<file path="config.mk">
export PLATFORM = asap7
export DESIGN_NAME = veri_risc
export DESIGN_NICKNAME = d
export VERILOG_FILES = /design/src/rtl/veri_risc.sv
export SDC_FILE = /design/constraint.sdc
export NUM_CORES = 1
export LEC_CHECK = 0
export ABC_CLOCK_PERIOD_IN_PS = 850
export BUFFER_PORTS_ARGS = -buffer_cell BUFx4_ASAP7_75t_R
export CORE_ASPECT_RATIO = 1.2
export CORE_MARGIN = 1
export CORE_UTILIZATION = 35
export CORNER = BC
export CTS_CLUSTER_DIAMETER = 40
export DETAILED_ROUTE_END_ITERATION = 7
export PLACE_DENSITY = 0.61
export SYNTH_ARGS = -nofsm -noshare
export SYNTH_HDL_FRONTEND = slang
export SYNTH_SLANG_ARGS = --single-unit
</file>
<file path="constraint.sdc">
# times in ps, capacitances in fF
create_clock -name clk -period 850 [get_ports clk]
set_input_delay 212.5 -clock clk [delete_from_list [all_inputs] [get_ports clk]]
set_output_delay 212.5 -clock clk [all_outputs]
set_load 3 [all_outputs]
</file>
<file path="src/rtl/veri_risc.sv">
// Minimal 8-bit accumulator CPU: one instruction per 8-phase sequence, with a
// 32x8 unified instruction/data memory that has a combinational read port.

module veri_risc_mem (
  input  logic       clk_i,
  input  logic       wr_i,
  input  logic [4:0] addr_i,
  input  logic [7:0] data_i,
  output logic [7:0] data_o
);

  reg [7:0] array [0:31];

  assign data_o = array[addr_i];

  always_ff @(posedge clk_i) begin
    if (wr_i) array[addr_i] <= data_i;
  end

endmodule

module veri_risc (
  input  logic clk,
  input  logic rst,
  output logic halt
);

  typedef enum logic [2:0] {
    INST_ADDR, INST_FETCH, INST_LOAD, IDLE, OP_ADDR, OP_FETCH, ALU_OP, STORE
  } phase_e;

  typedef enum logic [2:0] {
    HLT, SKZ, ADD, AND, XOR, LDA, STO, JMP
  } op_e;

  phase_e      phase_q, phase_d;
  logic [4:0]  pc_q, pc_d;
  logic [7:0]  ir_q, ir_d;
  logic [7:0]  acc_q, acc_d;
  logic        halted_q, halted_d;

  op_e         opcode;
  logic [4:0]  operand;
  logic [4:0]  mem_addr;
  logic [7:0]  mem_rdata;
  logic        mem_wr;
  logic        zero;

  function automatic logic [7:0] alu(input op_e op, input logic [7:0] a,
                                     input logic [7:0] d);
    logic [7:0] r;
    unique case (op)
      ADD:     r = a + d;
      AND:     r = a & d;
      XOR:     r = a ^ d;
      LDA:     r = d;
      default: r = a;
    endcase
    return r;
  endfunction

  assign opcode   = op_e'(ir_q[7:5]);
  assign operand  = ir_q[4:0];
  assign zero     = (acc_q == 8'h00);
  assign mem_addr = phase_q[2] ? operand : pc_q;
  // A reset edge must not let a pending STO land in memory.
  assign mem_wr   = !rst && (phase_q == STORE) && (opcode == STO);
  assign halt     = halted_q || ((phase_q == OP_ADDR) && (opcode == HLT));

  veri_risc_mem memory_inst (
    .clk_i  (clk),
    .wr_i   (mem_wr),
    .addr_i (mem_addr),
    .data_i (acc_q),
    .data_o (mem_rdata)
  );

  always_comb begin
    phase_d  = halt ? phase_q : phase_e'(phase_q + 3'd1);
    pc_d     = pc_q;
    ir_d     = ir_q;
    acc_d    = acc_q;
    halted_d = halted_q;
    unique case (phase_q)
      INST_LOAD, IDLE: ir_d = mem_rdata;
      OP_ADDR: begin
        if (opcode == HLT) halted_d = 1'b1;
        else               pc_d     = pc_q + 5'd1;
      end
      ALU_OP: begin
        if (opcode == SKZ && zero) pc_d = pc_q + 5'd1;
        else if (opcode == JMP)    pc_d = operand;
      end
      STORE: begin
        if (opcode == ADD || opcode == AND || opcode == XOR || opcode == LDA)
          acc_d = alu(opcode, acc_q, mem_rdata);
        else if (opcode == JMP)
          pc_d = operand;
      end
      default: ;
    endcase
  end

  always_ff @(posedge clk) begin
    if (rst) begin
      phase_q  <= INST_ADDR;
      pc_q     <= 5'd0;
      ir_q     <= 8'h00;
      acc_q    <= 8'h00;
      halted_q <= 1'b0;
    end else begin
      phase_q  <= phase_d;
      pc_q     <= pc_d;
      ir_q     <= ir_d;
      acc_q    <= acc_d;
      halted_q <= halted_d;
    end
  end

endmodule

</file>
[After elaboration in Yosys (flattened, before gate mapping)]
Memories as Yosys holds them, arrays and structs flattened.
Index checks and enable logic that the tools add are counted.
Operators by class
  add/sub/neg operators: 3
  eq/ne operators: 14
  mux-type cells: 9
  bitwise operators: 2
  reduce and logical (&&, ||, !) cells: 17
Operators with widths (count)
  8-bit case mux with 4 select lines: 1
  5-bit two-way mux: 5
  3-bit equality test, second input constant: 7
  5-bit case mux with 3 select lines: 1
  3-bit by 2-bit equality test with 1-bit output, second input constant: 4
  8-bit adder: 1
  8-bit AND: 1
  8-bit logical NOT: 1
  8-bit XOR: 1
  3-bit AND reduction: 2
  5-bit by 1-bit adder with 5-bit output, second input constant: 1
  1-bit logical AND: 4
  1-bit logical OR: 4
  2-bit inequality test, second input constant: 2
  4-bit nonzero test: 1
  3-bit by 1-bit adder with 3-bit output, second input constant: 1
  3-bit by 1-bit equality test with 1-bit output, second input constant: 1
  3-bit logical NOT: 1
  3-bit nonzero test: 1
  1-bit two-way mux: 2
  2-bit AND reduction: 1
  2-bit OR reduction: 1
  1-bit logical NOT: 1
Word-level totals
  register bits after elaboration: 25
  bits in writable memories: 256
  input bits: 2
  output and inout bits: 1
  memories: 1
Memories
  memory_inst.array: depth 32, width 8, rd ports 1, clocked after memory_dff 0, wr ports 1, line 12  | reg [7:0] array [0:31];

[Logic depth before layout (Yosys ltp)]
Gate-level depths: netlist of run 1.
  depth after elaboration: 6
  gate-level depth with buffers: 16

[By module]
A second synthesis of run 1 with hierarchy kept.
Second synthesis, totals
  cell total of the unflattened synthesis: 1655
  area total of the unflattened synthesis: 206.905 sq um
By module, submodules not included
  veri_risc_mem: times used 1, cells each 1382, area each 174.406 sq um, sequential area each 74.650 sq um
  veri_risc: times used 1, cells each 273, area each 32.499 sq um, sequential area each 7.290 sq um

[Worst setup path after synthesis of run 1]
No wires, ideal clock.
  path kind: input -> register
  start: input port rst
  end: memory memory_inst.array[19][1]
  data arrival time: 415.9 ps
  required time: 834.9 ps
  slack: 419.1 ps
  cell stages on the path: 9
  path through: BUFx2 OR4x1 OR2x2 OR3x1 OR2x2 BUFx2 BUFx2 NAND2x1 OA21x2
On the way
  longest elaborated chain between the ends: 5
Ends and longest elaborated chain
  start, declared: line 24  | input logic rst,
  1-bit logical NOT: line 67  | assign mem_wr = !rst && (phase_q == STORE) && (opcode == STO);
  1-bit logical AND (2 in a row): line 67
  1-bit two-way mux: line 17  | if (wr_i) array[addr_i] <= data_i;
  1-bit two-way mux (implied by the code): line 17
  end, declared: line 12
Every way passes these cells.

[Worst setup path after layout of run 1]
  start: register phase_q[2]
  end: register acc_q[6]
On the way
  longest elaborated chain between the ends: 4
  elaborated cells between the ends (all ways): 8
Ends and longest elaborated chain
  start, declared: line 36  | phase_e phase_q, phase_d;
  start signal, assigned: line 112  | phase_q <= phase_d;
  5-bit two-way mux: line 65  | assign mem_addr = phase_q[2] ? operand : pc_q;
  memory read 32 x 8 bit
  8-bit adder, or another cell as far along: line 53  | ADD: r = a + d;
  8-bit case mux with 4 select lines: line 52  | unique case (op)
  end signal, assigned: line 109  | acc_q <= 8'h00;
  end signal, assigned: line 115  | acc_q <= acc_d;
  end, declared: line 39  | logic [7:0] acc_q, acc_d;
Several ways; a longest one is shown, not always the timed one.
A chain may end at the register's enable or synchronous reset.

==> results.cfg, run 1 <==
[worst_setup_path]
regToRegSetupSlack_ps = 295
rr_startpoint = phase_q[2]$_SDFFE_PP0N_
r2r_end = acc_q[6]$_SDFFE_PP0P_
r2r_cells = 15
slowest_stage = AO21x2
crit_end = acc_q[6]$_SDFFE_PP0P_
crit_family = compound AO/OA/AOI/OAI gates
cp-end-kind = flip-flop
cp.required_ps = 912
crit_start = phase_q[2]$_SDFFE_PP0N_
cp.arrival_ps = 617
cp_max_fo = 54
path_buf_inv = 4
cp.depth = 15
path_cells = BUFx3, INVx2, AO21x2, BUFx3, AO21x1, OA33x2, AND5x1, AO21x1, INVx1, FAx1, MAJx2, MAJx2, OA211x2, OA211x2, OA31x2
startpoint_type = flip-flop
max_stage_delay_ps = 69
worst-setup-path-type = flip-flop to flip-flop

[logic_synthesis]
synth_top_area_cell = DFFHQNx1
syn_nets = 1651
ys_seq_area_frac = 0.380
synthArstFlopShare = 0
ys_seq_elements = 281
ys.flop_type = DFFHQNx1
syn_avg_cell_area_um2 = 0.131
ys_types = 42
synth_area_leaders = DFFHQNx1 (38%), OA21x2 (12%), NAND2x1 (12%)
yosys.area.top_type_share = 0.380
ys_warn_count = 1
syn_area_um2 = 216
synth_cells = 1648

[status]
status = finished clean

[cells_and_area]
drive_gt1_frac = 0.402
multi_input_area_um2 = 120
area_growth_pct = 1.47
post-route-util = 0.359
nets = 1535
design_area_um2 = 219
layout_commonest_cell = NAND2x1
nFillCells = 2736
mostFrequentLayoutCells = NAND2x1 (284), DFFHQNx1 (280), OA21x2 (248)
insertedDiodeCount = 0
regArea_um2 = 82.0

[clock_tree]
clock_path_buffers = 3
cts_root_buf = BUFx8
cts_sinks = 281
cts_tree = done
clkTransAtPathRegs_ps = 17
cts_max_level = 1
cts_resized = 0
clk_latency_ps = 69
numCtsBuffers = 17
hold_buffers = 0
cts_setup_buffers = 0

[global_routing]
grtUsageTotal = 0.0799
grt_pass1_vias = 12700
grt_max_degree = 117
grt_first_pass_wirelength_mm = 7.34
overflow = 0

[detailed_routing]
wl_per_cell_um = 2.81
viasPerCell = 8.21
ant_nets = 0
wl_mm = 4.91
drt_iter0_drc = 346
dr_total_vias = 14300
dr.pass1.iters = 4
drc = 0

[power]
pwr_density_cell_nw_per_um2 = 4840
leakage_nw = 158
p_comb_frac = 0.128
clkPwrFrac = 0.390
seqPwrFrac = 0.483
ir_worst_vdd_mv = 1.73
p_sw_frac = 0.267
internal-power_uw = 777
p_sw_uw = 283

[placement]
io_buffers = 2
dp_hpwl_mm = 3.17
place_congestion = 0.566
placed_area_um2 = 212

[floorplan]
rows = 100
start_util = 0.353
fp.dieH_um = 29.2
die_w_um = 24.7
coreArea_um2 = 611
die_area_um2 = 721
boundaryPins = 3

[timing]
worstMarginPinSlew_ps = 249
fin_crit_sh = 0.653
finalCriticalPeriod_ps = 555
tns_ps = 0
slew_violations = 0
skew_ps = 8.69
fmax_mhz = 1800
report.final.setup_viol = 0
hold_violations = 0
rsz0062_at_grt = false
slew_headroom = 0.222

[min_path]
min_path_type = flip-flop to flip-flop

[job]
cap_viol_max_count = 0
==> stage by stage <==
step | setup WS (ps) | total power, mW | hold WS [ps] | std cells
after global routing | 270 | 1.08 | 37.0 | 1743
final | 295 | 1.06 | 35.8 | 1743
after detailed placement | 291 | 0.663 | 35.9 | 1713
after global placement | 293 | 0.663 | 35.8 | 1712
after floorplan | 419 | 0.654 | 34.6 | 1648
after CTS | 290 | 1.06 | 36.1 | 1743
==> cells by family after synthesis <==
| group | after synthesis | synth area share |
|---|---|---|
| AND/OR/NAND/NOR | 579 | 0.242 |
| adder cells (fa/ha/maj) | 5 | 0.00338 |
| buffers and inverters | 201 | 0.0633 |
| flip-flops | 281 | 0.380 |
| XOR/XNOR | 11 | 0.00824 |
| AO/OA/AOI/OAI | 571 | 0.304 |
==> layer usage <==
metal / GRT usage / up-vias / routed length [um]
M7: 0 / - / 0
M4: 0.00936 / 53 / 306
M3: 0.173 / 645 / 2510
M2: 0.192 / 8155 / 2020
M5: 0.0103 / 3 / 68
M1: - / 5456 / -
M6: 0 / 2 / 1
==> cell usage after synthesis (3+ instances only) <==
master / n
AND2x2: 160
AND3x1: 22
AND4x1: 7
AND5x1: 7
AND5x2: 4
AO211x2: 13
AO21x1: 67
AO221x1: 7
AOI211x1: 27
AOI21x1: 48
AOI22x1: 6
BUFx2: 125
BUFx3: 15
BUFx6f: 4
DFFHQNx1: 281
INVx1: 54
MAJx2: 4
NAND2x1: 284
NOR2x1: 22
OA211x2: 98
OA21x2: 248
OA31x2: 3
OA33x2: 17
OAI21x1: 29
OR2x2: 13
OR3x1: 45
OR4x1: 11
XNOR2x2: 9
==> registers in the layout (all words and copies together), names as in the netlist <==
register	cells
acc_q	8
halted_q	1
ir_q	8
memory_inst.array	256
pc_q	5
phase_q	3
==> worst reg2reg max path, delay by kind of cell (launching register included) <==
| kind | cells | stage delay [ps] |
|---|---|---|
| simple gates | 1 | 18 |
| flops | 1 | 68 |
| compound gates | 7 | 231 |
| buf+inv | 4 | 153 |
| fa+ha+maj | 3 | 78 |
==> how the worst min path moves through the flow <==
stage	end	slack, ps	from	cells past startpoint
finish	memory_inst.array[23][0]$_DFFE_PP_	36	memory_inst.array[23][0]$_DFFE_PP_	1
global route	memory_inst.array[11][0]$_DFFE_PP_	37	memory_inst.array[11][0]$_DFFE_PP_	1
CTS	memory_inst.array[23][0]$_DFFE_PP_	36	memory_inst.array[23][0]$_DFFE_PP_	1
detailed placement	memory_inst.array[23][0]$_DFFE_PP_	36	memory_inst.array[23][0]$_DFFE_PP_	1
global placement	memory_inst.array[7][0]$_DFFE_PP_	36	memory_inst.array[7][0]$_DFFE_PP_	1
floorplan	memory_inst.array[19][0]$_DFFE_PP_	35	memory_inst.array[19][0]$_DFFE_PP_	1
==> power groups by stage <==
| stage | Combinational [mW] | Sequential (mW) | Clock, mW |
|---|---|---|---|
| floorplan | 0.129 | 0.525 | 0 |
| global placement | 0.134 | 0.529 | 0 |
| detailed placement | 0.134 | 0.529 | 0 |
| CTS | 0.135 | 0.512 | 0.416 |
| global route | 0.140 | 0.512 | 0.428 |
| finish | 0.135 | 0.512 | 0.413 |
==> final cells by class <==
cell class | instances | share of cell area
clock buffers | 26 | 0.0302
clock inverters | 4 | 0.00326
inverters | 55 | 0.0110
multi-input cells | 1166 | 0.549
flip-flops and latches | 281 | 0.374
well taps | 200 | 0.0266
repair buffers | 11 | 0.00559
Power figures use the tool's default switching activity.
==> inputs of run 2 (changes only) <==
ABC_AREA = 1   (was not set)
ABC_CLOCK_PERIOD_IN_PS = 480   (was 850)
PLACE_DENSITY = 0.63   (was 0.61)
clock period = 480 ps   (was 850 ps; I/O delays follow)
==> run 2 against run 1 <==
Net effect:
- worst hold slack better by 9.3 ps
- sequential cell count unchanged
- global-route usage up 0.36 points
==> results.cfg, run 2 <==
[clock_tree]
cts_sinks = 281
clock_path_buffers = 3
clkTransAtPathRegs_ps = 17
cts_tree = done
cts_setup_buffers = 0
clk_latency_ps = 67
cts_root_buf = BUFx8
cts_resized = 0
cts_max_level = 1
numCtsBuffers = 17
hold_buffers = 0

[worst_setup_path]
cp-end-kind = flip-flop
cp.arrival_ps = 498
r2r_cells = 18
regToRegSetupSlack_ps = 36
cp.required_ps = 534
cp_max_fo = 26
slowest_stage = DFFHQNx1
startpoint_type = flip-flop
crit_path_frequent_cell = AOI21x1
path_cells = BUFx3, NAND2x2, BUFx3, AOI21x1, INVx1, AOI21x1, OAI21x1, NAND2x1, NOR2x1, NAND2x1, FAx1, INVx1, OAI21x1, AOI21x1, AND2x2, OAI21x1, NAND2x1, AOI21x1
worst-setup-path-type = flip-flop to flip-flop
max_stage_delay_ps = 62

[placement]
place_congestion = 0.611
io_buffers = 2
dp_hpwl_mm = 3.86
dp_cells = 2246

[detailed_routing]
ant_nets = 0
dr_total_vias = 16900
wl_per_cell_um = 2.49
drt-m2-wl_mm = 2.10
wl_m4_um = 347
viasPerCell = 7.43
drc = 0
dr.pass1.iters = 4
drt_iter0_drc = 294
m3_length_mm = 3.10
wl_mm = 5.67

[logic_synthesis]
synth_commonest_cells = NOR2x1 (319), INVx1 (303), DFFHQNx1 (281)
synth_comb_area_leader = compound AO/OA/AOI/OAI gates
yosys.area.top_type_share = 0.333
synthArstFlopShare = 0
yosysMostFrequentCell = NOR2x1
synth_xor_xnor_area_share = 0.00391
synthAdderAreaFrac = 0.000829
synth_compound_area_frac = 0.331
syn_avg_cell_area_um2 = 0.116
synth_cells = 2118
ys_seq_elements = 281
ys_warn_count = 1
ys_types = 38
synth_area_leaders = DFFHQNx1 (33%), NOR2x1 (11%), OAI21x1 (10%)
synth-simple-area-share = 0.231
syn_area_um2 = 246
ys_seq_area_frac = 0.333
ys.flop_type = DFFHQNx1
synth_top_area_cell = DFFHQNx1
syn_nets = 2121

[status]
status = finished clean

[power]
leakage_nw = 165
total_power_mw = 1.98
pwr_density_cell_nw_per_um2 = 7790
ir_worst_vdd_mv = 3.25

[timing]
worstMarginPinSlew_ps = 139
rsz0062_at_grt = false
fmax_mhz = 2250
hold_violations = 0
finalCriticalPeriod_ps = 444
slew_violations = 0
skew_ps = 7.61
tns_ps = 0
holdWs_ps = 45.2
fin_crit_sh = 0.925
slew_headroom = 0.565
report.final.setup_viol = 0

[floorplan]
die_w_um = 26.2
start_util = 0.353
boundaryPins = 3
die_area_um2 = 814
coreArea_um2 = 697
fp.dieH_um = 31.1
rows = 107

[cells_and_area]
nets = 2054
area_growth_pct = 3.10
largest_register_ffs = 256
nFillCells = 3333
insertedDiodeCount = 0
mostFrequentLayoutCells = NOR2x1 (317), INVx1 (303), DFFHQNx1 (281)
post-route-util = 0.364
top_register = memory_inst.array
layout_commonest_cell = NOR2x1
top_regs = memory_inst.array: 256 flops, acc_q: 8 flops, ir_q: 8 flops
final_cells = 2274
drive_gt1_frac = 0.0981

[global_routing]
grt_first_pass_wirelength_mm = 8.55
grtUsageTotal = 0.0835
overflow = 0
grt_pass1_vias = 15300
grt_max_degree = 40

[min_path]
holdPathStages = 2
min_path_type = flip-flop to flip-flop

[job]
cap_viol_max_count = 0
-- run 2: cell types whose count changed in the layout (fill, tap and decap cells not counted), moves of 158 or more --
cell	delta
OAI21x1	+184
AO21x1	+165
NOR2x1	+295
INVx1	+249
AOI21x1	+158
OA21x2	-175
-- run 2: path summary, 6_finish.rpt --
kind                                          start                                end
hold reg to reg   memory_inst.array[6][7]$_DFFE_PP_  memory_inst.array[6][7]$_DFFE_PP_
hold / removal    memory_inst.array[6][7]$_DFFE_PP_  memory_inst.array[6][7]$_DFFE_PP_
setup reg to reg            phase_q[2]$_SDFFE_PP0N_              acc_q[6]$_SDFFE_PP0P_
setup / recovery            phase_q[2]$_SDFFE_PP0N_              acc_q[6]$_SDFFE_PP0P_
-- run 2: cell type report --
| cell class | count | area (um^2) | area share |
|---|---|---|---|
| clock buffers | 25 | 6.58 | 0.0259 |
| clock inverters | 3 | 0.248 | 0.000976 |
| inverters | 313 | 13.9 | 0.0548 |
| multi-input cells | 1389 | 140 | 0.551 |
| flip-flops and latches | 281 | 81.9 | 0.323 |
| well taps | 214 | 6.24 | 0.0246 |
| repair buffers | 49 | 5.02 | 0.0198 |
-- run 2: report_power, final --
group	leakage (nW)	switching, mW	internal [mW]
Sequential	43.9	0.00853	0.891
Clock	6.65	0.329	0.386
Combinational	114	0.258	0.104
-- run 2: through the flow --
stage                     setup slack (ps)  instance area (um^2)
after floorplan                        138                   246
after global placement                50.6                   247
after detailed placement              45.7                   247
after CTS                             46.2                   254
after global routing                  25.3                   254
final                                 36.2                   254
-- run 2: cell families (layout without fill, tap and decap cells) --
family | Yosys count | in the layout
flops | 281 | 281
simple gates | 626 | 626
buf+inv | 448 | 390
compound gates | 756 | 756
xor+xnor | 6 | 6
fa+ha+maj | 1 | 1
-- run 2: worst max-delay path: cells and delay by family, from the launching register on --
family,cells,cell delay (ps)
and+or+nand+nor,6,117
AOI/OAI and AO/OA,7,85
adders and majority gates,1,21
DFF,1,62
buffers and inverters,4,119
-- run 2: routing by layer --
metal | vias up | part of all wire | GRT usage
M1 | 6615 | - | -
M2 | 9507 | 0.37 | 0.184
M3 | 686 | 0.55 | 0.191
M4 | 82 | 0.061 | 0.00878
M5 | 2 | 0.021 | 0.0147
M6 | 2 | 0.0014 | 0.00109
M7 | - | 0.00071 | 0.000477
==> inputs of run 3 (changes only) <==
CORE_UTILIZATION = 58   (was 35)
PLACE_DENSITY = 0.89   (was 0.63)
==> run 3 against run 2 <==
Net effect:
- non-clock buffer count is 8 lower
- clock-buffer cell count grew 1
- cell area down 0.99%
- routed wire length decreased by 9.0%
- fmax hardly changed
- via count up 1.4%
- first-iteration DRC count is 26% higher
- largest power group unchanged
- highest routed layer is now M5
==> results.cfg, run 3 (synthesis results as in run 2) <==
[status]
status = finished clean

[detailed_routing]
drt_iter0_drc = 371
dr_total_vias = 17100
dr.pass1.iters = 4
drc = 0
wl_per_cell_um = 2.33
ant_nets = 0
wl_mm = 5.16
viasPerCell = 7.73

[floorplan]
die_w_um = 20.8
rows = 83
fp.dieH_um = 24.6
start_util = 0.586
boundaryPins = 3
coreArea_um2 = 420
die_area_um2 = 511

[power]
internal-power_mw = 1.37
seqPwrFrac = 0.462
ir_worst_vdd_mv = 3.69
p_sw_uw = 578
pwr_density_cell_nw_per_um2 = 7740
clkPwrFrac = 0.356
p_comb_frac = 0.182
p_sw_frac = 0.297
leakage_nw = 163

[worst_setup_path]
max_stage_delay_ps = 76
path_cells = OAI21x1, INVx4, BUFx6f, AOI21x1, OAI21x1, NAND2x1, NOR2x1, NAND2x1, NOR2x1, AOI21x1, INVx2, OAI21x1, INVx2, NAND2x1, NAND2x1, AOI21x1
startpoint_type = flip-flop
cp.arrival_ps = 499
cp.required_ps = 535
cp-end-kind = flip-flop
slowest_stage = DFFHQNx1
cp_max_fo = 32
worst-setup-path-type = flip-flop to flip-flop
crit_path_frequent_cell = NAND2x1

[cells_and_area]
mostFrequentLayoutCells = NOR2x1 (317), INVx1 (303), DFFHQNx1 (281)
top_regs = memory_inst.array: 256 flops, acc_q: 8 flops, ir_q: 8 flops
nFillCells = 2027
area_growth_pct = 2.08
final_cells = 2217
largest_register_ffs = 256
insertedDiodeCount = 0
nets = 2045
top_register = memory_inst.array
layout_commonest_cell = NOR2x1
drive_gt1_frac = 0.0941

[clock_tree]
cts_sinks = 281
cts_setup_buffers = 0
clkTransAtPathRegs_ps = 16
cts_max_level = 1
cts_resized = 0
cts_root_buf = BUFx8
cts_tree = done
clk_latency_ps = 67
hold_buffers = 0
numCtsBuffers = 16
clock_path_buffers = 3

[timing]
slew_headroom = 0.585
slew_violations = 0
holdWs_ps = 45.0
report.final.setup_viol = 0
hold_violations = 0
fin_crit_sh = 0.924
rsz0062_at_grt = false
skew_ps = 7.90
fmax_mhz = 2250
finalCriticalPeriod_ps = 444
tns_ps = 0
worstMarginPinSlew_ps = 133

[global_routing]
grt_pass1_vias = 15900
grt_first_pass_wirelength_mm = 8.07
overflow = 0
grtUsageTotal = 0.121
grt_max_degree = 41

[placement]
io_buffers = 2
dp_hpwl_mm = 3.55
dp_cells = 2190
place_congestion = 0.609

[job]
cap_viol_max_count = 0

[min_path]
min_path_type = flip-flop to flip-flop
[run 3: metal layers]
metal / wire (um) / GRT usage / part of all wire
M6: 0 / 0 / 0
M5: 175 / 0.0287 / 0.034
M7: 0 / 0.000217 / 0
M4: 561 / 0.0162 / 0.11
M3: 2790 / 0.278 / 0.54
M2: 1630 / 0.260 / 0.32
[run 3: through the flow]
stage / instance area, um^2 / util / total power [mW] / worst slack (ps)
CTS: 251 / 0.599 / 1.94 / 47.0
global placement: 245 / 0.583 / 1.27 / 46.8
floorplan: 246 / - / 1.24 / 138
finish: 251 / 0.599 / 1.95 / 36.4
global route: 251 / 0.599 / 1.98 / 31.0
detailed placement: 245 / 0.583 / 1.28 / 46.7
[run 3: final cells by class]
cell class | instances | area [um^2] | share of cell area
multi-input cells | 1389 | 140 | 0.557
clock buffers | 26 | 6.52 | 0.0259
repair buffers | 41 | 4.14 | 0.0165
clock inverters | 1 | 0.0729 | 0.000290
flip-flops and latches | 281 | 81.9 | 0.326
well taps | 166 | 4.84 | 0.0193
inverters | 313 | 13.9 | 0.0554
[run 3: power groups by stage]
stage	combinational (mW)	clock, mW	sequential [mW]
2_1_floorplan	0.312	0	0.927
3_3_place_gp	0.343	0	0.931
3_5_place_dp	0.347	0	0.931
4_1_cts	0.348	0.692	0.902
5_1_grt	0.363	0.715	0.899
6_report	0.353	0.693	0.900
[run 3: final timing paths]
| kind | cells after the start | startpoint | slack [ps] | endpoint |
|---|---|---|---|---|
| setup / recovery | 16 | phase_q[2]$_SDFFE_PP0N_ | 36 | acc_q[5]$_SDFFE_PP0P_ |
| hold / removal | 2 | memory_inst.array[10][7]$_DFFE_PP_ | 45 | memory_inst.array[10][7]$_DFFE_PP_ |
| setup reg to reg | 16 | phase_q[2]$_SDFFE_PP0N_ | 36 | acc_q[5]$_SDFFE_PP0P_ |
| hold reg to reg | 2 | memory_inst.array[10][7]$_DFFE_PP_ | 45 | memory_inst.array[10][7]$_DFFE_PP_ |
[run 3: worst max-delay path: cells and delay by family (launching register included)]
kind	cells	cell delay, ps
AOI/OAI and AO/OA	6	139
and+or+nand+nor	6	88
DFF	1	76
buffers and inverters	4	103
